`config.mk`:
```
export PLATFORM = asap7
export DESIGN_NAME = multi_input_conditioner
export DESIGN_NICKNAME = d
export VERILOG_FILES = /design/src/rtl/multi_input_conditioner.sv
export SDC_FILE = /design/constraint.sdc
export NUM_CORES = 1
export LEC_CHECK = 0
export BUFFER_PORTS_ARGS = -buffer_cell BUFx2_ASAP7_75t_R
export CAP_MARGIN = 20
export CORE_UTILIZATION = 57
export CORNER = WC
export CTS_BUF_LIST = BUFx8_ASAP7_75t_R
export DETAILED_ROUTE_END_ITERATION = 12
export PLACE_DENSITY = 0.79
export SLEW_MARGIN = 15
export SYNTH_ARGS = -nofsm -noshare
export SYNTH_HDL_FRONTEND = slang
export SYNTH_SLANG_ARGS = --single-unit
```
`constraint.sdc`:
```
# times in ps, capacitances in fF
create_clock -name clk -period 340 [get_ports clk]
set_input_delay 17 -clock clk [delete_from_list [all_inputs] [get_ports clk]]
set_output_delay 17 -clock clk [all_outputs]
set_load 10 [all_outputs]
```
`src/rtl/multi_input_conditioner.sv`:
```
// multi_input_conditioner: per-channel synchroniser, debouncer, edge pulses, sticky edge flags and any-edge strobe
module multi_input_conditioner #(
  parameter int CHANNELS    = 4,
  parameter int SYNC_STAGES = 2,
  parameter int WAIT_TIME   = 3,
  localparam int CNT_W      = ($clog2(WAIT_TIME) > 1) ? $clog2(WAIT_TIME) : 1
) (
  input  logic                clk,
  input  logic                reset_n,
  input  logic [CHANNELS-1:0] noisysignal,
  input  logic [CHANNELS-1:0] clear_events,
  output logic [CHANNELS-1:0] conditioned,
  output logic [CHANNELS-1:0] positiveedge,
  output logic [CHANNELS-1:0] negativeedge,
  output logic [CHANNELS-1:0] edge_sticky,
  output logic                any_edge
);
  logic [SYNC_STAGES-1:0][CHANNELS-1:0] sync_q;
  logic [CHANNELS-1:0][CNT_W-1:0]       cnt_q, cnt_d;
  logic [CHANNELS-1:0]                  cond_q, cond_d, pos_q, pos_d, neg_q, neg_d, sticky_q, sticky_d;
  logic                                 any_q, any_d;
  logic [CHANNELS-1:0]                  s;
  assign s = sync_q[SYNC_STAGES-1];
  always_comb begin
    cnt_d  = cnt_q;
    cond_d = cond_q;
    for (int c = 0; c < CHANNELS; c++) begin
      if (s[c] == cond_q[c]) cnt_d[c] = '0;
      else if (cnt_q[c] == CNT_W'(WAIT_TIME - 1)) begin
        cond_d[c] = s[c];
        cnt_d[c]  = '0;
      end else cnt_d[c] = cnt_q[c] + 1'b1;
    end
    pos_d    = cond_d & ~cond_q;
    neg_d    = ~cond_d & cond_q;
    // a new edge outranks a simultaneous clear
    sticky_d = pos_d | neg_d | (sticky_q & ~clear_events);
    any_d    = |(pos_d | neg_d);
  end
  always_ff @(posedge clk or negedge reset_n) begin
    if (!reset_n) begin
      sync_q   <= '0;
      cnt_q    <= '0;
      cond_q   <= '0;
      pos_q    <= '0;
      neg_q    <= '0;
      sticky_q <= '0;
      any_q    <= 1'b0;
    end else begin
      sync_q   <= {sync_q[SYNC_STAGES-2:0], noisysignal};
      cnt_q    <= cnt_d;
      cond_q   <= cond_d;
      pos_q    <= pos_d;
      neg_q    <= neg_d;
      sticky_q <= sticky_d;
      any_q    <= any_d;
    end
  end
  assign conditioned  = cond_q;
  assign positiveedge = pos_q;
  assign negativeedge = neg_q;
  assign edge_sticky  = sticky_q;
  assign any_edge     = any_q;
endmodule

```
==> results of run 1 <==
## worst register-to-register path: cells and delay by family, from the launching register on
kind	cells	stage delay, ps
compound gates	2	114
xor+xnor	1	59
flops	1	106
## area by class of cell
cell class	instances	area (µm²)	share of cell area
multi-input combinational	38	3.91	0.159
tap	40	1.17	0.0476
sequential	33	12.5	0.510
clock inverter	3	0.160	0.00654
inverter	37	1.62	0.0660
clock buffer	5	0.875	0.0357
tie	33	1.44	0.0589
timing repair buffer	39	2.84	0.116
## per-layer routing
metal	vias to the layer above	GRT usage	part of all wire
M4	24	0.0382	0.12
M6	0	0	0
M1	454	-	-
M5	0	0.0303	0.045
M7	-	0	0
M3	81	0.143	0.54
M2	615	0.117	0.29
## stage by stage
step | hold slack, ps | instances | cell area, µm² | total power [mW] | setup slack [ps]
after floorplan | -11.2 | 145 | 19.8 | 0.243 | 54.2
after global placement | 23.7 | 207 | 22.5 | 0.263 | 66.7
after detailed placement | 23.9 | 207 | 22.5 | 0.266 | 55.5
after CTS | 3.01 | 228 | 24.5 | 0.338 | 46.7
after global routing | 2.79 | 228 | 24.5 | 0.347 | 39.1
final | 3.82 | 228 | 24.5 | 0.337 | 46.1
## worst max-delay path by stage
| stage | startpoint | to | slack [ps] | cells after the start |
|---|---|---|---|---|
| CTS | conditioned[0] | conditioned[0] | 47 | 2 |
| detailed placement | conditioned[0] | any_edge | 55 | 3 |
| global route | conditioned[0] | conditioned[0] | 39 | 2 |
| global placement | conditioned[0] | any_edge | 67 | 3 |
| finish | conditioned[0] | conditioned[0] | 46 | 2 |
| floorplan | edge_sticky[0] | edge_sticky[0] | 54 | 3 |
## layout by cell type, fill, tap and decap left out
cell type | synthesis | final
BUFx2_ASAP7_75t_R | 4 | 39
OA21x2_ASAP7_75t_R | 4 | 4
AO221x1_ASAP7_75t_R | 1 | 1
BUFx8_ASAP7_75t_R | 0 | 5
INVx1_ASAP7_75t_R | 37 | 38
AND2x2_ASAP7_75t_R | 4 | 4
INVx2_ASAP7_75t_R | 0 | 2
XOR2x2_ASAP7_75t_R | 4 | 4
DFFASRHQNx1_ASAP7_75t_R | 33 | 33
OR3x1_ASAP7_75t_R | 4 | 4
TIEHIx1_ASAP7_75t_R | 1 | 33
AND3x1_ASAP7_75t_R | 16 | 16
AO33x2_ASAP7_75t_R | 1 | 1
AO32x1_ASAP7_75t_R | 4 | 4
## power by group
| part | switching (mW) | internal [mW] | leakage [nW] | total [mW] |
|---|---|---|---|---|
| sequential | 0.0184 | 0.108 | 71.8 | 0.126 |
| clock | 0.0292 | 0.0406 | 18.3 | 0.0698 |
| combinational | 0.0910 | 0.0502 | 121 | 0.141 |
| total | 0.139 | 0.199 | 211 | 0.337 |
## flip-flops by register name, indices dropped and copies added (netlist names)
name          cells
edge_sticky       4
sync_q            4
s                 4
positiveedge      4
cnt_q             8
negativeedge      4
conditioned       4
any_edge          1
## what timing repair did
action | 4_1_cts | 5_1_grt
endpoints found under the hold margin | 41 | 0
hold buffers | 13 | 0
setup buffers | 0 | 0
## kinds of logic (layout without fill, tap and decap cells)
family                    count (synthesis)  count (layout)  synth area share
AOI/OAI and AO/OA                        10              10            0.0635
xor gates and xnor gates                  4               4            0.0349
buffers and inverters                    41              84             0.104
DFF                                      33              33             0.681
other                                     1              33           0.00238
and+or+nand+nor                          24              24             0.114
==> summary.md, run 1 <==
| Metric | Value |
|---|---|
| Result of the run | `finished clean` |
| Routed vias | `1174` |
| Destination of the worst hold path | `sync_q[2]` |
| Aggregate routed wire length | `about 290 µm` |
| Worst Path Buf+Inv | `2` |
| M3 Wirelength | `between 150 and 200 µm` |
| Total overflow reported by the global router | `0` |
| Top-level I/O count | `27` |
| Crit Path Class | `reg -> out` |
| Worst-path cell chain | `INVx1 > BUFx2` |
| Hold Path Class | `in -> reg` |
| Synth top area share | `0.681` |
| Number of buffers added on ports | `26` |
| Routed length on M2 | `approximately 84 µm` |
| Share of the yosys chip area belonging to registers | `0.681` |
| RSZ-0062 raised after global routing | `no` |
| Hold Fails Final Rpt | `0` |
| Critical Path RT | `roughly 320 ps` |
| Critical hold path startpoint | `noisysignal[2]` |
| Final clock skew | `around 2.8 ps` |
| Maximum number of pins on one net before global-route repair | `34` |
| Clk Tree Root Cell | `BUFx8_ASAP7_75t_R` |
| Reported leakage power | `~210 nW` |
| Number of nets still failing antenna checks after routing | `0` |
| Worst r2r src | `conditioned[0]` |
| Most common flop cell mapped by yosys | `DFFASRHQNx1_ASAP7_75t_R` |
| Skew-Pair Late Insertion Delay | `66 ps` |
| Max-slew violations | `0` |
| CP max stage cell | `DFFASRHQNx1_ASAP7_75t_R` |
| Global-route wire length before repair | `just under 500 µm` |
| Routed M4 length | `roughly 35 µm` |
| Power per unit of standard cell area | `between 10000 and 15000 nW/µm²` |
| Setup-violating endpoint count in the final report | `0` |
| Setup crit end kind | `output pin` |
| Post-cts sizing count | `0` |
| Path depth of the worst reg2reg path | `3` |
| Maximum clock path buffer count | `2` |
| Level count of the clock H-tree | `2` |
| Arrival time worst endpoint | `roughly 280 ps` |
| Layout filler cell count | `134` |
| Cell count after synthesis | `between 100 and 150` |
| Post-route minimum period | `294 ps` |
| Setup slack of the worst register-to-register path | `roughly 52 ps` |
| Cell types with the highest counts after synthesis | `37 x INVx1_ASAP7_75t_R, 33 x DFFASRHQNx1_ASAP7_75t_R, 16 x AND3x1_ASAP7_75t_R` |
| Total standard cell area after synthesis | `18.4 µm²` |
| Transition at the pin with the smallest max-transition slack | `around 210 ps` |
| Average via count per standard cell | `5.15` |
| DIE HEIGHT | `approximately 7.7 µm` |
| Final critical-path share of the clock period | `0.864` |
| Clock slew at reported path FFs | `between 20 and 25 ps` |
| DRC viols | `0` |
| WL per Instance | `between 1 and 1.5 µm` |
| Site Rows | `20` |
| Worst Path Max Fanout | `3` |
| Number of warning messages in the yosys log | `1` |
| Drt first pass iters | `2` |
| Number of DRC violations after detailed-routing iteration 0 | `21` |
| Capture instance of the worst register-to-register path | `any_edge` |
| Critical Path Source Type | `register` |
| Number of synthesized register bits | `33` |
| Clock sink count | `33` |
| Hold Path Cell Cnt | `3` |
| Count of unique library cells instantiated by Yosys | `12` |
| Cell type group with the largest total delay on the critical path | `flip-flops` |
| Slowest cell delay on critical path | `between 100 and 150 ps` |
| Achievable clock frequency | `around 3400 MHz` |
| Avg Cell Area, Syn | `0.163 µm²` |
| Max-capacitance violation count | `0` |
| Most frequent cell after synthesis | `INVx1_ASAP7_75t_R` |
| Worst slew margin relative to its limit | `0.345` |
| Fraction of registers with async set/reset | `1.00` |
| Final net count | `197` |
| Proportion of layout cells with a drive suffix above 1 | `0.314` |
| Total core area | `about 30 µm²` |
| Number of global-route vias before repair | `about 1100` |
| Final HPWL from detailed placement | `about 210 µm` |
| Biggest area contributors in the synthesized netlist | `DFFASRHQNx1_ASAP7_75t_R 68%, INVx1_ASAP7_75t_R 8.8%, AND3x1_ASAP7_75t_R 7.6%` |
| Final core utilization | `0.809` |
| Placer's final routability congestion estimate | `0.503` |
| Starting utilization of the core area | `0.606` |
| Maximum vdd drop | `9.98 mV` |
| Antenna Cells | `0` |
| Total negative slack | `0 ps` |
| TritonCTS Buffers | `5` |
| Synth-to-layout area growth | `33.5%` |
| Overall die area | `slightly below 60 µm²` |
| Die extent in x | `roughly 7.7 µm` |
| Dominant cell type by area after synthesis | `DFFASRHQNx1_ASAP7_75t_R` |
| GR Util All Layers | `0.0667` |
| CTS tree | `done` |
Power figures use the tool's default switching activity.
==> inputs of run 2 (changes only) <==
--- a/config.mk
+++ b/config.mk
@@ -11,7 +11,8 @@
 export CORNER = WC
 export CTS_BUF_LIST = BUFx8_ASAP7_75t_R
 export DETAILED_ROUTE_END_ITERATION = 12
-export PLACE_DENSITY = 0.79
+export GPL_ROUTABILITY_DRIVEN = 0
+export PLACE_DENSITY = 0.84
 export SLEW_MARGIN = 15
 export SYNTH_ARGS = -nofsm -noshare
 export SYNTH_HDL_FRONTEND = slang
==> summary.md, run 2 (synthesis results as in run 1) <==
| Metric | Value |
|---|---|
| Final net count | `197 (unchanged)` |
| Final critical-path share of the clock period | `0.849 (was 0.864)` |
| Final clock skew | `2.31 ps (was 2.83 ps)` |
| Largest register FFs | `8 (unchanged)` |
| Layout filler cell count | `132 (was 134)` |
| Final core utilization | `0.805 (was 0.809)` |
| Total overflow reported by the global router | `0 (unchanged)` |
| Number of buffers added on ports | `26 (unchanged)` |
| GR Util All Layers | `0.0680 (was 0.0667)` |
| Most common cell after layout, fill and taps aside | `BUFx2_ASAP7_75t_R (unchanged)` |
| Routed vias | `1175 (was 1174)` |
| Post-route minimum period | `289 ps (was 294 ps)` |
| RSZ-0062 raised after global routing | `no (unchanged)` |
| Sequential cell area in the final layout | `12.5 µm² (unchanged)` |
| Post-cts sizing count | `0 (unchanged)` |
| Critical Path Source Type | `register (unchanged)` |
| Total core area | `30.3 µm² (unchanged)` |
| Aggregate routed wire length | `284 µm (was 289 µm)` |
| Overall die area | `58.9 µm² (unchanged)` |
| Register bank with the most flops | `cnt_q (unchanged)` |
| Maximum clock path buffer count | `2 (unchanged)` |
| Crit Path Class | `reg -> out (unchanged)` |
| Transition at the pin with the smallest max-transition slack | `206 ps (was 210 ps)` |
| Setup crit end kind | `output pin (unchanged)` |
| Worst slew margin relative to its limit | `0.356 (was 0.345)` |
| Drt first pass iters | `4 (was 2)` |
| Area of the multi-input gates | `3.91 µm² (unchanged)` |
| Slowest cell delay on critical path | `105 ps (was 106 ps)` |
| Reported leakage power | `210 nW (was 211 nW)` |
| Number of DRC violations after detailed-routing iteration 0 | `28 (was 21)` |
| Skew-Pair Late Insertion Delay | `65 ps (was 66 ps)` |
| Setup-violating endpoint count in the final report | `0 (unchanged)` |
| Max-capacitance violation count | `0 (unchanged)` |
| Top-level I/O count | `27 (unchanged)` |
| Antenna Cells | `0 (unchanged)` |
| Number of global-route vias before repair | `1213 (was 1140)` |
| DRC viols | `0 (unchanged)` |
| Hold Path Class | `in -> reg (unchanged)` |
| Site Rows | `20 (unchanged)` |
| Total negative slack | `0 ps (unchanged)` |
| Clock slew at reported path FFs | `19 ps (was 20 ps)` |
| WL per Instance | `1.26 µm (was 1.27 µm)` |
| Synth-to-layout area growth | `32.9% (was 33.5%)` |
| CTS tree | `done (unchanged)` |
| Level count of the clock H-tree | `2 (unchanged)` |
| Final HPWL from detailed placement | `223 µm (was 211 µm)` |
| Number of nets still failing antenna checks after routing | `0 (unchanged)` |
| Result of the run | `finished clean (unchanged)` |
| Die extent in x | `7.68 µm (unchanged)` |
| Worst-path cell chain | `INVx1 > BUFx2 (unchanged)` |
| CP max stage cell | `DFFASRHQNx1_ASAP7_75t_R (unchanged)` |
| Maximum number of pins on one net before global-route repair | `34 (unchanged)` |
| Maximum vdd drop | `10.3 mV (was 9.98 mV)` |
| Global-route wire length before repair | `495 µm (was 483 µm)` |
| Starting utilization of the core area | `0.606 (unchanged)` |
| Hold Fails Final Rpt | `0 (unchanged)` |
| Clk Tree Root Cell | `BUFx8_ASAP7_75t_R (unchanged)` |
| Clock sink count | `33 (unchanged)` |
| Worst Path Max Fanout | `3 (unchanged)` |
| Critical Path RT | `323 ps (about the same)` |
| Max-slew violations | `0 (unchanged)` |
| Achievable clock frequency | `3460 MHz (was 3400 MHz)` |
| TritonCTS Buffers | `5 (unchanged)` |
| Leading cell types in the layout, fill and taps excluded | `39 x BUFx2_ASAP7_75t_R, 37 x INVx1_ASAP7_75t_R, 33 x DFFASRHQNx1_ASAP7_75t_R, 33 x TIEHIx1_ASAP7_75t_R, 16 x AND3x1_ASAP7_75t_R (was 39 x BUFx2_ASAP7_75t_R, 38 x INVx1_ASAP7_75t_R, 33 x DFFASRHQNx1_ASAP7_75t_R, 33 x TIEHIx1_ASAP7_75t_R, 16 x AND3x1_ASAP7_75t_R)` |
| Power per unit of standard cell area | `13700 nW/µm² (was 13800 nW/µm²)` |
| Proportion of layout cells with a drive suffix above 1 | `0.312 (was 0.314)` |
| DIE HEIGHT | `7.68 µm (unchanged)` |
| Average via count per standard cell | `5.20 (was 5.15)` |
| Arrival time worst endpoint | `272 ps (was 277 ps)` |
-- run 2: power by group --
| group | switching [mW] | internal, mW |
|---|---|---|
| combinational | 0.0906 | 0.0502 |
| clock | 0.0265 | 0.0396 |
| sequential | 0.0185 | 0.108 |
-- run 2: worst max-delay path, delay by kind of cell, from the launching register on --
family / cells / cell delay, ps
flops: 1 / 105
buf+inv: 2 / 100
-- run 2: per-layer routing --
| layer | wire length (µm) | GRT usage |
|---|---|---|
| M2 | 85 | 0.121 |
| M3 | 149 | 0.143 |
| M4 | 37 | 0.0382 |
| M5 | 12 | 0.0332 |
| M6 | 0 | 0 |
| M7 | 0 | 0 |
-- run 2: final timing paths --
| path | slack [ps] | from | end | cells after the start |
|---|---|---|---|---|
| worst max-delay path | 51 | conditioned[2] | conditioned[2] | 2 |
| worst min-delay path | 5 | noisysignal[2] | sync_q[2] | 3 |
| worst max register to register | 59 | conditioned[0] | any_edge | 3 |
| worst min register to register | 68 | sync_q[2] | s[2] | 1 |
| max in group asynchronous | 284 | reset_n | positiveedge[3] | 2 |
| min in group asynchronous | 14 | reset_n | conditioned[3] | 2 |
-- run 2: what timing repair did --
item	CTS	global route
setup buffers	0	0
hold buffers	13	0
hold endpoints to repair	41	0
-- run 2: cell type report --
class                   instances  area share
clock buffers                   5      0.0358
clock inverters                 1     0.00239
inverters                      37      0.0663
multi-input cells              38       0.160
flip-flops and latches         33       0.512
well taps                      40      0.0478
tie cells                      33      0.0591
repair buffers                 39       0.116
-- run 2: per-stage QoR --
step	setup slack, ps	total power, mW	instance area [µm²]	std cells	hold slack [ps]
2_1_floorplan	54.2	0.243	19.8	145	-11.2
3_3_place_gp	66.1	0.262	22.5	207	23.7
3_5_place_dp	62.3	0.266	22.5	207	23.9
4_1_cts	50.7	0.335	24.4	226	3.43
5_1_grt	42.7	0.344	24.4	226	2.98
6_report	51.3	0.333	24.4	226	5.39
==> inputs of run 3 (changes only) <==
--- a/config.mk
+++ b/config.mk
@@ -7,12 +7,12 @@
 export LEC_CHECK = 0
 export BUFFER_PORTS_ARGS = -buffer_cell BUFx2_ASAP7_75t_R
 export CAP_MARGIN = 20
-export CORE_UTILIZATION = 57
+export CORE_UTILIZATION = 51
 export CORNER = WC
 export CTS_BUF_LIST = BUFx8_ASAP7_75t_R
 export DETAILED_ROUTE_END_ITERATION = 12
 export GPL_ROUTABILITY_DRIVEN = 0
-export PLACE_DENSITY = 0.84
+export PLACE_DENSITY = 0.79
 export SLEW_MARGIN = 15
 export SYNTH_ARGS = -nofsm -noshare
 export SYNTH_HDL_FRONTEND = slang
==> constraint.sdc (replaced) <==
# times in ps, capacitances in fF
create_clock -name clk -period 265 [get_ports clk]
set_input_delay 13.25 -clock clk [delete_from_list [all_inputs] [get_ports clk]]
set_output_delay 13.25 -clock clk [all_outputs]
set_load 10 [all_outputs]
==> summary.md, run 3 (synthesis results as in run 1) <==
| Metric | Value |
|---|---|
| Critical Path Source Type | `register (unchanged)` |
| DRC viols | `0 (unchanged)` |
| Layout filler cell count | `159 (was 132)` |
| Top-level I/O count | `27 (unchanged)` |
| Setup-violating endpoint count in the final report | `0 (unchanged)` |
| Final worst slack | `1.20 ps (was 51.3 ps)` |
| Clk Tree Root Cell | `BUFx8_ASAP7_75t_R (unchanged)` |
| Antenna Cells | `0 (unchanged)` |
| Transition at the pin with the smallest max-transition slack | `219 ps (was 206 ps)` |
| Max-capacitance violation count | `0 (unchanged)` |
| Number of DRC violations after detailed-routing iteration 0 | `32 (was 28)` |
| Average via count per standard cell | `4.98 (was 5.20)` |
| Number of cells in the finished layout apart from fillers | `247 (was 226)` |
| Overall die area | `64.0 µm² (was 58.9 µm²)` |
| Synth-to-layout area growth | `44.3% (was 32.9%)` |
| Capture instance of the worst register-to-register path | `any_edge (unchanged)` |
| Total negative slack | `0 ps (unchanged)` |
| Clock sink count | `33 (unchanged)` |
| Routed vias | `1230 (was 1175)` |
| Area of all placed cells without fillers | `26.5 µm² (was 24.4 µm²)` |
| Post-placement cell count | `221 (was 207)` |
| Worst Path Max Fanout | `2 (was 3)` |
| Arrival time worst endpoint | `251 ps (was 272 ps)` |
| Worst Path Buf+Inv | `3 (was 2)` |
| Area post-placement | `23.6 µm² (was 22.5 µm²)` |
| DIE HEIGHT | `8.00 µm (was 7.68 µm)` |
| Critical Path RT | `252 ps (was 323 ps)` |
| Worst r2r src | `conditioned[0] (unchanged)` |
| Power per unit of standard cell area | `18400 nW/µm² (was 13700 nW/µm²)` |
| Result of the run | `finished clean (unchanged)` |
| Post-route minimum period | `between 200 and 300 ps` |
| Drt first pass iters | `2 (was 4)` |
| Path depth of the worst reg2reg path | `3 (unchanged)` |
| Level count of the clock H-tree | `2 (unchanged)` |
| Maximum number of pins on one net before global-route repair | `34 (unchanged)` |
| GR Util All Layers | `0.0634 (was 0.0680)` |
| Sequential cell area in the final layout | `12.5 µm² (unchanged)` |
| Cell type group with the largest total delay on the critical path | `flip-flops (unchanged)` |
| Setup slack of the worst register-to-register path | `2 ps (was 59 ps)` |
| Hold Fails Final Rpt | `0 (unchanged)` |
| RSZ-0062 raised after global routing | `yes (was no)` |
| Most common cell after layout, fill and taps aside | `BUFx2_ASAP7_75t_R (unchanged)` |
| Clock slew at reported path FFs | `20 ps (was 19 ps)` |
| Setup crit end kind | `output pin (unchanged)` |
| Achievable clock frequency | `approximately 3800 MHz` |
| WL per Instance | `1.19 µm (was 1.26 µm)` |
| Site Rows | `21 (was 20)` |
| Final core utilization | `0.787 (was 0.805)` |
| DP Worst Slack | `4.33 ps (was 62.3 ps)` |
| Skew-Pair Late Insertion Delay | `66 ps (was 65 ps)` |
| Die extent in x | `8.00 µm (was 7.68 µm)` |
| Worst slew margin relative to its limit | `0.315 (was 0.356)` |
| Max-slew violations | `0 (unchanged)` |
| Hold Path Class | `in -> reg (unchanged)` |
| Worst path depth | `3 (was 2)` |
| Worst-path cell chain | `BUFx3 > INVx3 > BUFx6f (was INVx1 > BUFx2)` |
| Largest register FFs | `8 (unchanged)` |
| Total overflow reported by the global router | `0 (unchanged)` |
| Register bank with the most flops | `cnt_q (unchanged)` |
| Final net count | `215 (was 197)` |
| Number of global-route vias before repair | `1205 (was 1213)` |
| Final critical-path share of the clock period | `0.995` |
| Crit Path Class | `reg -> out (unchanged)` |
| Aggregate routed wire length | `295 µm (was 284 µm)` |
| Number of nets still failing antenna checks after routing | `0 (unchanged)` |
| Maximum vdd drop | `6.15 mV (was 10.3 mV)` |
| Maximum clock path buffer count | `2 (unchanged)` |
| Origin of the worst setup path | `conditioned[0] (was conditioned[2])` |
| Final HPWL from detailed placement | `213 µm (was 223 µm)` |
| Total core area | `33.7 µm² (was 30.3 µm²)` |
| CTS tree | `done (unchanged)` |
| Global-route wire length before repair | `522 µm (was 495 µm)` |
| Number of buffers added on ports | `26 (unchanged)` |
| Leading cell types in the layout, fill and taps excluded | `47 x BUFx2_ASAP7_75t_R, 33 x DFFASRHQNx1_ASAP7_75t_R, 33 x TIEHIx1_ASAP7_75t_R (was 39 x BUFx2_ASAP7_75t_R, 37 x INVx1_ASAP7_75t_R, 33 x DFFASRHQNx1_ASAP7_75t_R, 33 x TIEHIx1_ASAP7_75t_R, 16 x AND3x1_ASAP7_75t_R)` |
| TritonCTS Buffers | `5 (unchanged)` |
| Final clock skew | `2.57 ps (was 2.31 ps)` |
| CP endpoint | `conditioned[0] (was conditioned[2])` |
| Starting utilization of the core area | `0.545 (was 0.606)` |
| Reported leakage power | `248 nW (was 210 nW)` |
| CP max stage cell | `DFFASRHQNx1_ASAP7_75t_R (unchanged)` |
| Area of the multi-input gates | `3.91 µm² (unchanged)` |
| Proportion of layout cells with a drive suffix above 1 | `0.410 (was 0.312)` |
| Slowest cell delay on critical path | `97 ps (was 105 ps)` |
[run 3: worst reg2reg max path, delay by kind of cell (launching register included)]
kind | cells | stage delay [ps]
xor gates and xnor gates | 1 | 53
AOI/OAI and AO/OA | 2 | 106
DFF | 1 | 97
[run 3: worst min path at each step]
stage	start	endpoint	slack, ps	cells after the start
6_report	noisysignal[3]	sync_q[3]	0.5	3
5_1_grt	noisysignal[2]	sync_q[2]	0.08	3
4_1_cts	noisysignal[1]	sync_q[1]	0.2	3
3_5_place_dp	noisysignal[1]	sync_q[1]	20	1
3_3_place_gp	noisysignal[1]	sync_q[1]	20	1
2_1_floorplan	reset_n	any_edge	-15	0
[run 3: power breakdown]
group | internal (mW) | switching, mW
Clock | 0.0605 | 0.0367
Sequential | 0.138 | 0.0192
Combinational | 0.101 | 0.132
Total | 0.299 | 0.188
[run 3: final cells by class]
class / instances / area share
tap: 42 / 0.0462
clock buffer: 6 / 0.0396
inverter: 37 / 0.0677
tie: 33 / 0.0545
sequential: 33 / 0.472
multi-input combinational: 38 / 0.147
timing repair buffer: 57 / 0.171
clock inverter: 1 / 0.00165
[run 3: per-layer routing]
layer | vias to the layer above | wire length, µm | GRT usage
M3 | 68 | 159 | 0.135
M2 | 653 | 98 | 0.122
M6 | 0 | 0 | 0
M1 | 489 | - | -
M5 | 0 | 11 | 0.0224
M4 | 20 | 26 | 0.0327
M7 | - | 0 | 0
[run 3: what timing repair did]
item	in CTS	in global routing
resized for setup	17	5
pin swaps	0	1
endpoints found under the hold margin	41	1
endpoints found under the setup margin	4	9
setup buffers	3	2
hold buffers	13	1
[run 3: per-stage QoR]
step           total power, mW  hold WS (ps)
3_5_place_dp             0.361          20.2
5_1_grt                  0.502        0.0785
4_1_cts                  0.481         0.224
3_3_place_gp             0.358          20.0
2_1_floorplan            0.315         -15.0
6_report                 0.488         0.454
